[config.mk]
export PLATFORM = asap7
export DESIGN_NAME = regfile_wb_arbiter
export DESIGN_NICKNAME = d
export VERILOG_FILES = /design/src/rtl/regfile_wb_arbiter.sv
export SDC_FILE = /design/constraint.sdc
export NUM_CORES = 1
export LEC_CHECK = 0
export ABC_CLOCK_PERIOD_IN_PS = 780
export BUFFER_PORTS_ARGS = -buffer_cell BUFx2_ASAP7_75t_R
export CAP_MARGIN = 10
export CORE_ASPECT_RATIO = 0.5
export CORE_MARGIN = 2
export CORE_UTILIZATION = 45
export CORNER = TC
export DETAILED_ROUTE_END_ITERATION = 7
export GPL_ROUTABILITY_DRIVEN = 0
export GPL_TIMING_DRIVEN = 0
export MAX_ROUTING_LAYER = M5
export PLACE_DENSITY_LB_ADDON = 0.1
export SYNTH_ARGS = -nofsm -noshare
export SYNTH_HDL_FRONTEND = slang
export SYNTH_SLANG_ARGS = --single-unit
[constraint.sdc]
# times in ps, capacitances in fF
create_clock -name clk -period 780 [get_ports clk]
set_clock_uncertainty 20 [all_clocks]
set_input_delay 78 -clock clk [delete_from_list [all_inputs] [get_ports clk]]
set_output_delay 78 -clock clk [all_outputs]
set_load 10 [all_outputs]
[src/rtl/regfile_wb_arbiter.sv]
// rtl/regfile_wb_arbiter.sv - ALU/LSU writeback merge onto the single register file write port.
// Optional REGWB_BYPASS_EN: an LSU result reaching an empty, idle queue is written in its own cycle.
module regfile_wb_arbiter #(
    parameter int DEPTH = 4
) (
    input  logic        clk,
    input  logic        rst,
    input  logic        alu_valid,
    input  logic [4:0]  alu_rd,
    input  logic [31:0] alu_data,
    input  logic        lsu_valid,
    output logic        lsu_ready,
    input  logic [4:0]  lsu_rd,
    input  logic [31:0] lsu_data,
    output logic        wr_en,
    output logic [4:0]  wr_sel,
    output logic [31:0] wr_data,
    output logic [31:0] busy_mask,
    output logic        fifo_full
);
    localparam int AW = $clog2(DEPTH);
    localparam int CW = AW + 1;

    logic [4:0]       rd_q   [DEPTH];
    logic [4:0]       rd_d   [DEPTH];
    logic [31:0]      data_q [DEPTH];
    logic [31:0]      data_d [DEPTH];
    logic [DEPTH-1:0] live_q, live_d;
    logic [AW-1:0]    head_q, head_d;
    logic [AW-1:0]    tail_q, tail_d;
    logic [CW-1:0]    count_q, count_d;

    logic q_nonempty;
    logic lsu_fire;
    logic bypass;
    logic push;
    logic pop;

    // Reset masks the stored state so queued entries can never reach the port while rst is high.
    always_comb begin
        q_nonempty = !rst && (count_q != '0);
        lsu_ready  = !rst && (count_q < CW'(DEPTH));
        fifo_full  = !rst && (count_q == CW'(DEPTH));
        lsu_fire   = lsu_valid && lsu_ready;
`ifdef REGWB_BYPASS_EN
        bypass     = lsu_fire && !alu_valid && !q_nonempty;
`else
        bypass     = 1'b0;
`endif
        pop        = q_nonempty && (!alu_valid || !live_q[head_q]);
        push       = lsu_fire && !bypass;

        wr_en   = 1'b0;
        wr_sel  = '0;
        wr_data = '0;
        if (alu_valid) begin
            wr_en   = 1'b1;
            wr_sel  = alu_rd;
            wr_data = alu_data;
        end else if (q_nonempty && live_q[head_q]) begin
            wr_en   = 1'b1;
            wr_sel  = rd_q[head_q];
            wr_data = data_q[head_q];
        end else if (bypass) begin
            wr_en   = 1'b1;
            wr_sel  = lsu_rd;
            wr_data = lsu_data;
        end

        busy_mask = '0;
        for (int i = 0; i < DEPTH; i++) begin
            if (!rst && live_q[i]) begin
                busy_mask[rd_q[i]] = 1'b1;
            end
        end
    end

    always_comb begin
        rd_d    = rd_q;
        data_d  = data_q;
        live_d  = live_q;
        head_d  = head_q;
        tail_d  = tail_q;
        count_d = count_q;

        // A younger ALU write kills every older queued write to the same register.
        for (int i = 0; i < DEPTH; i++) begin
            if (alu_valid && (rd_q[i] == alu_rd)) begin
                live_d[i] = 1'b0;
            end
        end
        if (pop) begin
            live_d[head_q] = 1'b0;
            head_d         = head_q + AW'(1);
        end
        if (push) begin
            rd_d[tail_q]   = lsu_rd;
            data_d[tail_q] = lsu_data;
            live_d[tail_q] = !(alu_valid && (lsu_rd == alu_rd));
            tail_d         = tail_q + AW'(1);
        end
        case ({push, pop})
            2'b10:   count_d = count_q + CW'(1);
            2'b01:   count_d = count_q - CW'(1);
            default: count_d = count_q;
        endcase
    end

    always_ff @(posedge clk) begin
        if (rst) begin
            live_q  <= '0;
            head_q  <= '0;
            tail_q  <= '0;
            count_q <= '0;
        end else begin
            live_q  <= live_d;
            head_q  <= head_d;
            tail_q  <= tail_d;
            count_q <= count_d;
        end
    end

    // Payload needs no reset; live bits alone decide whether a slot matters.
    always_ff @(posedge clk) begin
        rd_q   <= rd_d;
        data_q <= data_d;
    end
endmodule
==> impl_metrics.tcl, run 1 <==
set metrics [dict create \
    grt_max_degree 17 \
    maxCapViolations 0 \
    cp-end-kind "output pin" \
    synth.area.top_cells "DFFHQNx1 35%, AO21x1 13%, NOR2x1 11%" \
    tightest_slew_ps 74.9 \
    synth_nets 1120 \
    syn_area_per_cell_um2 0.126 \
    die_x_um 28.1 \
    total_power_mw 1.03 \
    m3_usage_pct 18.3 \
    cp_data_required_time_ps 682 \
    first_global_vias 9628 \
    r2r-start "count_q[2]$_SDFFE_PP0P_" \
    crit_path_start_kind "flop" \
    n_fill_cell 1489 \
    fin_nets 1281 \
    synth_area_um2 131 \
    ioPinCount 150 \
    grt_pass1_wl_um 5360 \
    yosys_warnings 1 \
    synth.distinct_cells 33 \
    rsz0062_at_grt "no" \
    grt_util_m2_pct 21.4 \
    die_h_um 16.1 \
    arrival_ps 410 \
    timing.final.ws_setup_ps 272 \
    p_per_area_nw_per_um2 6810 \
    hp-class "primary input to flop" \
    fin_crit_sh_pct 65.1 \
    seq_area_frac_synth_pct 35.4 \
    rows 44 \
    drtAntennaViolNets 0 \
    hpwl_um 2640 \
    cts_resized 0 \
    final_hold_viol_count 0 \
    ff2ff_setup_slack_ps 468 \
    setup_viol 0 \
    yosys.area.top_type "DFFHQNx1" \
    r2r-end "data_q[25]$_DFFE_PP_" \
    hold_buffers 0 \
    peakVddDrop_v 0.00210 \
    fmax_ghz 1.97 \
    syn_inst 1042 \
    synth_top_area_share_pct 35.4 \
    use_m4_pct 2.80 \
    clock_latency_ps 80 \
    synth-async-reset-ratio_pct 0 \
    grt_busiest_layer "M2" \
    drt_iter0_drc 329 \
    area_growth_pct 15.6 \
    place_inst 1272 \
    tritoncts "built" \
    initial_core_util_pct 45.9 \
    drive_gt1_share_pct 33.1 \
    tns_ps 0 \
    relSlewSlack_pct 76.6 \
    cts_root_buf "BUFx8" \
    yosys-top-cells-count "195 x AO21x1, 166 x NOR2x1, 159 x DFFHQNx1" \
    endpoint "wr_data[13]" \
    io_buffers 142 \
    p_leak_nw 135 \
    cts.path.max_buffers 2 \
    dp_slack_ps 362 \
    antenna_cells 0 \
    fin_cells 1304 \
    drcViolationCount 0 \
    cts.sinks 159 \
    synthFlopType "DFFHQNx1" \
    crit_start "head_q[1]$_SDFFE_PP0P_" \
    min_period_ps 508 \
    final-max-slew-violation-count 0 \
    critPathKind "flop to output pin" \
    clk_pin_slew_ps 14 \
    grt-ovfl-total 0 \
    core_um2 285 \
    yosysMostFrequentCell "AO21x1" \
    track_usage_pct 12.2 \
    status "finished clean" \
    reg2regPathDepth 7 \
    synth-seq-cells 159 \
    dr.pass1.iters 4 \
    vias_per_cell 7.94 \
    num_vias 10400 \
    post_cts.repair.setup_buffers 0 \
    wl_per_cell_um 2.75 \
    worstPathMaxFanout 10 \
    drt-total-wl_um 3590 \
    die_area_um2 452 \
    cts_max_level 4 \
    cts_inserted_buffers 17 \
]
[worst min-delay path by stage]
stage	slack, ps	startpoint	cells after the start	to
finish	4	lsu_data[15]	2	data_q[15]$_DFFE_PP_
global route	2	lsu_data[15]	2	data_q[111]$_DFFE_PP_
CTS	2	lsu_data[15]	2	data_q[15]$_DFFE_PP_
detailed placement	50	data_q[89]$_DFFE_PP_	2	data_q[89]$_DFFE_PP_
global placement	50	data_q[93]$_DFFE_PP_	2	data_q[93]$_DFFE_PP_
floorplan	48	data_q[64]$_DFFE_PP_	2	data_q[64]$_DFFE_PP_
[metal layers]
| metal | part of all wire (%) | wire, µm |
|---|---|---|
| M2 | 40 | 1450 |
| M3 | 46 | 1660 |
| M4 | 8.0 | 286 |
| M5 | 5.2 | 186 |
| M6 | 0 | 0 |
| M7 | 0 | 0 |
[metrics by stage]
stage,instance area (µm²),hold slack [ps],utilization [%]
3_5_place_dp,144,50.4,50.4
3_3_place_gp,144,50.2,50.4
4_1_cts,151,2.15,53.1
2_1_floorplan,131,48.5,-
5_1_grt,151,2.03,53.1
6_report,151,3.87,53.1
[power breakdown]
part | internal (mW) | switching, mW
Clock | 0.191 | 0.106
Combinational | 0.158 | 0.150
Sequential | 0.368 | 0.0590
Total | 0.716 | 0.315
[kinds of logic after synthesis]
kind of cell	Yosys count	synth area share [%]
buf+inv	145	7.28
compound gates	382	31.7
simple gates	329	22.3
flops	159	35.4
xor+xnor	27	3.30
[layout make-up]
type                            count  area [µm²]  share of cell area (%)
Timing Repair Buffer              142        10.4                    6.83
Tap cell                           88        2.57                    1.69
Inverter                           61        2.70                    1.78
Clock inverter                      5       0.423                   0.279
Multi-Input combinational cell    738        75.2                    49.6
Clock buffer                       27        7.06                    4.66
Buffer                             84        6.84                    4.51
Sequential cell                   159        46.4                    30.6
[critical path: stages (launching register included)]
cell      delay, ps
DFFHQNx1         49
BUFx2            31
INVx1            30
BUFx2            42
BUFx2            39
OA211x2          47
AO21x1           25
AO22x2           26
BUFx2            35
[cells in the final DEF, fill, tap and decap left out, types with 2 or more instances in the layout]
master / count
AO221x1: 32
BUFx4f: 4
BUFx6f: 8
OAI21x1: 33
AND3x1: 49
OR2x2: 34
AO22x1: 39
BUFx16f: 16
AND2x2: 7
AO22x2: 30
AND4x1: 8
INVx5: 2
OA21x2: 2
BUFx3: 6
AOI21x1: 6
BUFx2: 213
OA211x2: 40
OR4x1: 8
OR3x1: 9
INVx1: 60
NOR2x1: 166
BUFx10: 4
NAND2x1: 45
INVx3: 4
XNOR2x2: 8
DFFHQNx1: 159
AO21x1: 195
XOR2x2: 19
[registers in the layout, summed over array words and instances, names as in the netlist]
register	count
count_q	3
tail_q	2
data_q	128
rd_q	20
live_q	4
head_q	2
No activity file was read; power rests on OpenSTA's default activity.
==> run 2, diff against run 1 <==
- ABC_CLOCK_PERIOD_IN_PS: 780 -> 480
- clock period: 780 -> 480 ps (I/O delays scaled with it)
==> impl_metrics.tcl, run 2 (synthesis results as in run 1) <==
set metrics [dict create \
    worstPathMaxFanout 10 \
    min_from "lsu_data[15]" \
    r2r-start "count_q[2]$_SDFFE_PP0P_" \
    vias_per_cell 7.77 \
    rows 44 \
    initial_core_util_pct 45.9 \
    final_cell_mix "272 x BUFx2, 195 x AO21x1, 166 x NOR2x1" \
    hpwl_um 2640 \
    r2r-end "data_q[25]$_DFFE_PP_" \
    wl_per_cell_um 2.63 \
    min_period_ps 468 \
    die_h_um 16.1 \
    cp_data_required_time_ps 412 \
    cts_root_buf "BUFx8" \
    drive_gt1_share_pct 37.2 \
    cts.sinks 159 \
    peakVddDrop_v 0.00343 \
    grt_max_degree 17 \
    arrival_ps 400 \
    clock_latency_ps 80 \
    min_to "data_q[15]$_DFFE_PP_" \
    area_growth_pct 20.0 \
    drt_iter0_drc 296 \
    cts_max_level 4 \
    final_common_cell "BUFx2" \
    rsz0062_at_grt "no" \
    n_fill_cell 1498 \
    io_buffers 142 \
    crit_path_start_kind "flop" \
    first_global_vias 10000 \
    holdPathStages 4 \
    drtAntennaViolNets 0 \
    fmax_ghz 2.14 \
    tritoncts "built" \
    ioPinCount 150 \
    drt-total-wl_um 3630 \
    tns_ps 0 \
    critPathKind "flop to output pin" \
    cts.path.max_buffers 2 \
    largest_reg_flops 128 \
    fin_nets 1357 \
    num_vias 10700 \
    ff2ff_setup_slack_ps 166 \
    clk_pin_slew_ps 14 \
    p_per_area_nw_per_um2 10700 \
    p_leak_nw 141 \
    track_usage_pct 12.4 \
    fin_crit_sh_pct 97.5 \
    grt_pass1_wl_um 5460 \
    antenna_cells 0 \
    cts_inserted_buffers 17 \
    status "finished clean" \
    final_util_pct 55.1 \
    relSlewSlack_pct 76.0 \
    setup_viol 0 \
    die_x_um 28.1 \
    total_power_mw 1.69 \
    timing.final.ws_setup_ps 12.1 \
    reg_top3 "data_q x128, rd_q x20, live_q x4" \
    cp-end-kind "output pin" \
    final_hold_viol_count 0 \
    die_area_um2 452 \
    dp_slack_ps 91.7 \
    reg2regPathDepth 7 \
    hp-class "primary input to flop" \
    maxCapViolations 0 \
    dr.pass1.iters 4 \
    regMostFlops "data_q" \
    final-max-slew-violation-count 0 \
    tightest_slew_ps 76.9 \
    core_um2 285 \
    post_cts.repair.setup_buffers 0 \
    grt-ovfl-total 0 \
    drcViolationCount 0 \
]
[run 2: changes by cell type in the layout (fill, tap and decap cells not counted), sizes merged]
| cell | delta |
|---|---|
| BUF | +76 |
[run 2: worst max-delay path, stage by stage, from the launching register on]
cell and delay (ps):
DFFHQNx1 56, BUFx6f 27, AND2x2 24, AO21x1 32, NAND2x1 18, AND4x1 32, BUFx3 30, BUFx3 33
AO22x2 25, BUFx2 36
[run 2: how the worst max path moves through the flow]
| stage | from | depth (start not counted) | endpoint |
|---|---|---|---|
| after floorplan | head_q[0]$_SDFFE_PP0P_ | 8 | wr_data[0] |
| after global placement | head_q[1]$_SDFFE_PP0P_ | 8 | wr_data[20] |
| after detailed placement | head_q[1]$_SDFFE_PP0P_ | 8 | wr_data[20] |
| after CTS | head_q[1]$_SDFFE_PP0P_ | 8 | wr_data[13] |
| after global routing | head_q[0]$_SDFFE_PP0P_ | 9 | wr_data[24] |
| final | head_q[0]$_SDFFE_PP0P_ | 9 | wr_data[25] |
[run 2: routing by layer]
layer	wire (µm)	share of wire, %	global-route usage, %
M5	175	4.8	3.18
M7	0	0	-
M2	1450	40	21.7
M3	1720	47	18.9
M4	287	7.9	2.63
M6	0	0	-
[run 2: per-stage QoR]
step,std cells,hold WS [ps],cell area [µm²]
after floorplan,1042,36.2,131
after global placement,1272,50.2,144
after detailed placement,1272,50.4,144
after CTS,1380,5.73,157
after global routing,1380,6.57,157
final,1380,7.75,157
[run 2: power by group]
part           internal [mW]  switching [mW]
sequential             0.597          0.0958
clock                  0.310           0.172
combinational          0.265           0.246
[run 2: timing repair]
action / CTS / global route
setup endpoints to repair: 0 / 14
resized for setup: 0 / 19
hold buffers: 76 / 0
hold endpoints to repair: 151 / 0
[run 2: final cells by class]
type | count | area [µm²] | share of cell area [%]
buffer | 84 | 6.87 | 4.37
sequential | 159 | 46.4 | 29.5
tap | 88 | 2.57 | 1.63
timing repair buffer | 218 | 16.1 | 10.3
clock inverter | 5 | 0.423 | 0.269
multi-input combinational | 738 | 75.2 | 47.8
inverter | 61 | 2.71 | 1.72
clock buffer | 27 | 7.06 | 4.49
==> run 3, diff against run 2 <==
- CORE_UTILIZATION: 45 -> 25
==> impl_metrics.tcl, run 3 (synthesis results as in run 1) <==
set metrics [dict create \
    crit_path_start_kind "flop" \
    reg_top3 "data_q x128, rd_q x20, live_q x4" \
    die_h_um 20.2 \
    cts_max_level 4 \
    fin_crit_sh_pct 97.5 \
    relSlewSlack_pct 76.0 \
    crit_path_top_delay_cell "DFFHQNx1" \
    antenna_cells 0 \
    hp-class "primary input to flop" \
    p_per_area_nw_per_um2 10600 \
    drive_gt1_share_pct 37.1 \
    grt-ovfl-total 0 \
    track_usage_pct 8.89 \
    clk_pin_slew_ps 13 \
    maxCapViolations 0 \
    timing.final.ws_setup_ps 11.8 \
    final_common_cell "BUFx2" \
    rsz0062_at_grt "yes" \
    worstPathMaxFanout 10 \
    cp-end-kind "output pin" \
    final_util_pct 30.9 \
    m2Wirelength_um 1870 \
    cts_root_buf "BUFx8" \
    setup_viol 0 \
    initial_core_util_pct 25.5 \
    p_sw_share_pct 31.1 \
    combinationalPowerShare_pct 30.7 \
    hpwl_um 3090 \
    pwr-share-seq_pct 41.2 \
    fmax_ghz 2.14 \
    p_int_mw 1.16 \
    arrival_ps 400 \
    tightest_slew_ps 76.8 \
    tritoncts "built" \
    regMostFlops "data_q" \
    area_growth_pct 21.4 \
    crit_family "buffers and inverters" \
    dr.pass1.iters 4 \
    min_period_ps 468 \
    largest_reg_flops 128 \
    die_x_um 36.4 \
    clock_latency_ps 80 \
    drt-total-wl_um 4250 \
    place_inst 1332 \
    status "finished clean" \
    final_cell_mix "260 x BUFx2, 195 x AO21x1, 166 x NOR2x1" \
    drt_iter0_drc 240 \
    hold_ws_ps 5.17 \
    pwr-share-clk_pct 28.1 \
    grt_max_degree 17 \
    peakVddDrop_v 0.00330 \
    first_global_vias 10200 \
    tns_ps 0 \
    p_leak_nw 141 \
    rows 59 \
    crit_top_cell "BUFx3" \
    cp_data_required_time_ps 412 \
    final-max-slew-violation-count 0 \
    core_um2 514 \
    critPathKind "flop to output pin" \
    dp_slack_ps 80.9 \
    final_hold_viol_count 0 \
    fin_nets 1356 \
    cp_num_buf_inv 4 \
    m3_length_um 1970 \
    die_area_um2 735 \
    wl_per_cell_um 2.95 \
    vias_per_cell 7.53 \
    cts.path.max_buffers 2 \
    p_sw_mw 0.523 \
    num_vias 10800 \
    cts.sinks 159 \
    drcViolationCount 0 \
    grt_pass1_wl_um 6140 \
    drtAntennaViolNets 0 \
    wl_m4_um 212 \
    fin_cells 1439 \
    cts_inserted_buffers 17 \
    path_cells "BUFx6f > AND2x2 > AO21x1 > NAND2x1 > AND4x1 > BUFx4f > BUFx3 > AO22x2 > BUFx3" \
    cpPeakStageDelay_ps 58 \
    ioPinCount 150 \
    io_buffers 142 \
]
==> run 3: cell count changes in the layout (fill, tap and decap cells not counted), sizes merged <==
| cell | delta |
|---|---|
| CKINVDC | +1 |
| BUF | -2 |
==> run 3: routing by layer <==
layer	vias up	share of wire, %	global-route usage (%)
M7	-	0	-
M6	0	0	-
M5	0	4.6	2.16
M4	144	5.0	1.53
M3	514	46	13.3
M2	6062	44	16.3
M1	4121	-	-
==> run 3: final timing paths <==
path,from,slack (ps),cells after the start,endpoint
worst min-delay path,rst,5,4,head_q[1]$_SDFFE_PP0P_
worst max register to register,count_q[2]$_SDFFE_PP0P_,159,7,data_q[27]$_DFFE_PP_
worst max-delay path,head_q[0]$_SDFFE_PP0P_,12,9,wr_data[0]
worst min register to register,data_q[87]$_DFFE_PP_,51,2,data_q[87]$_DFFE_PP_
==> run 3: repair_timing <==
item                       CTS  global route
hold buffers                75             0
setup buffers                0             0
hold endpoints to repair   151             0
setup endpoints to repair   25            30
resized for setup           31             3
==> run 3: power groups by stage <==
stage          Sequential [mW]  Clock [mW]  Combinational [mW]
2_1_floorplan            0.694           0               0.430
3_3_place_gp             0.704           0               0.500
3_5_place_dp             0.705           0               0.504
4_1_cts                  0.694       0.477               0.519
5_1_grt                  0.700       0.490               0.545
6_report                 0.693       0.472               0.516
==> run 3: stage by stage <==
stage                     total power, mW  cell area, µm²
after floorplan                      1.12             131
after global placement               1.20             146
after detailed placement             1.21             146
after CTS                            1.69             159
after global routing                 1.74             159
final                                1.68             159
==> run 3: worst min-delay path: stages <==
cell	delay, ps
BUFx2	15
BUFx6f	19
INVx3	13
AND3x1	19
==> run 3: area by class of cell <==
cell class                      count  area, µm²
Multi-Input combinational cell    738       75.2
Sequential cell                   159       46.4
Clock inverter                      6      0.714
Tap cell                          148       4.32
Fill cell                        2502        355
Timing Repair Buffer              217       16.3
Clock buffer                       26       6.68
Buffer                             84       6.93
Inverter                           61       2.71
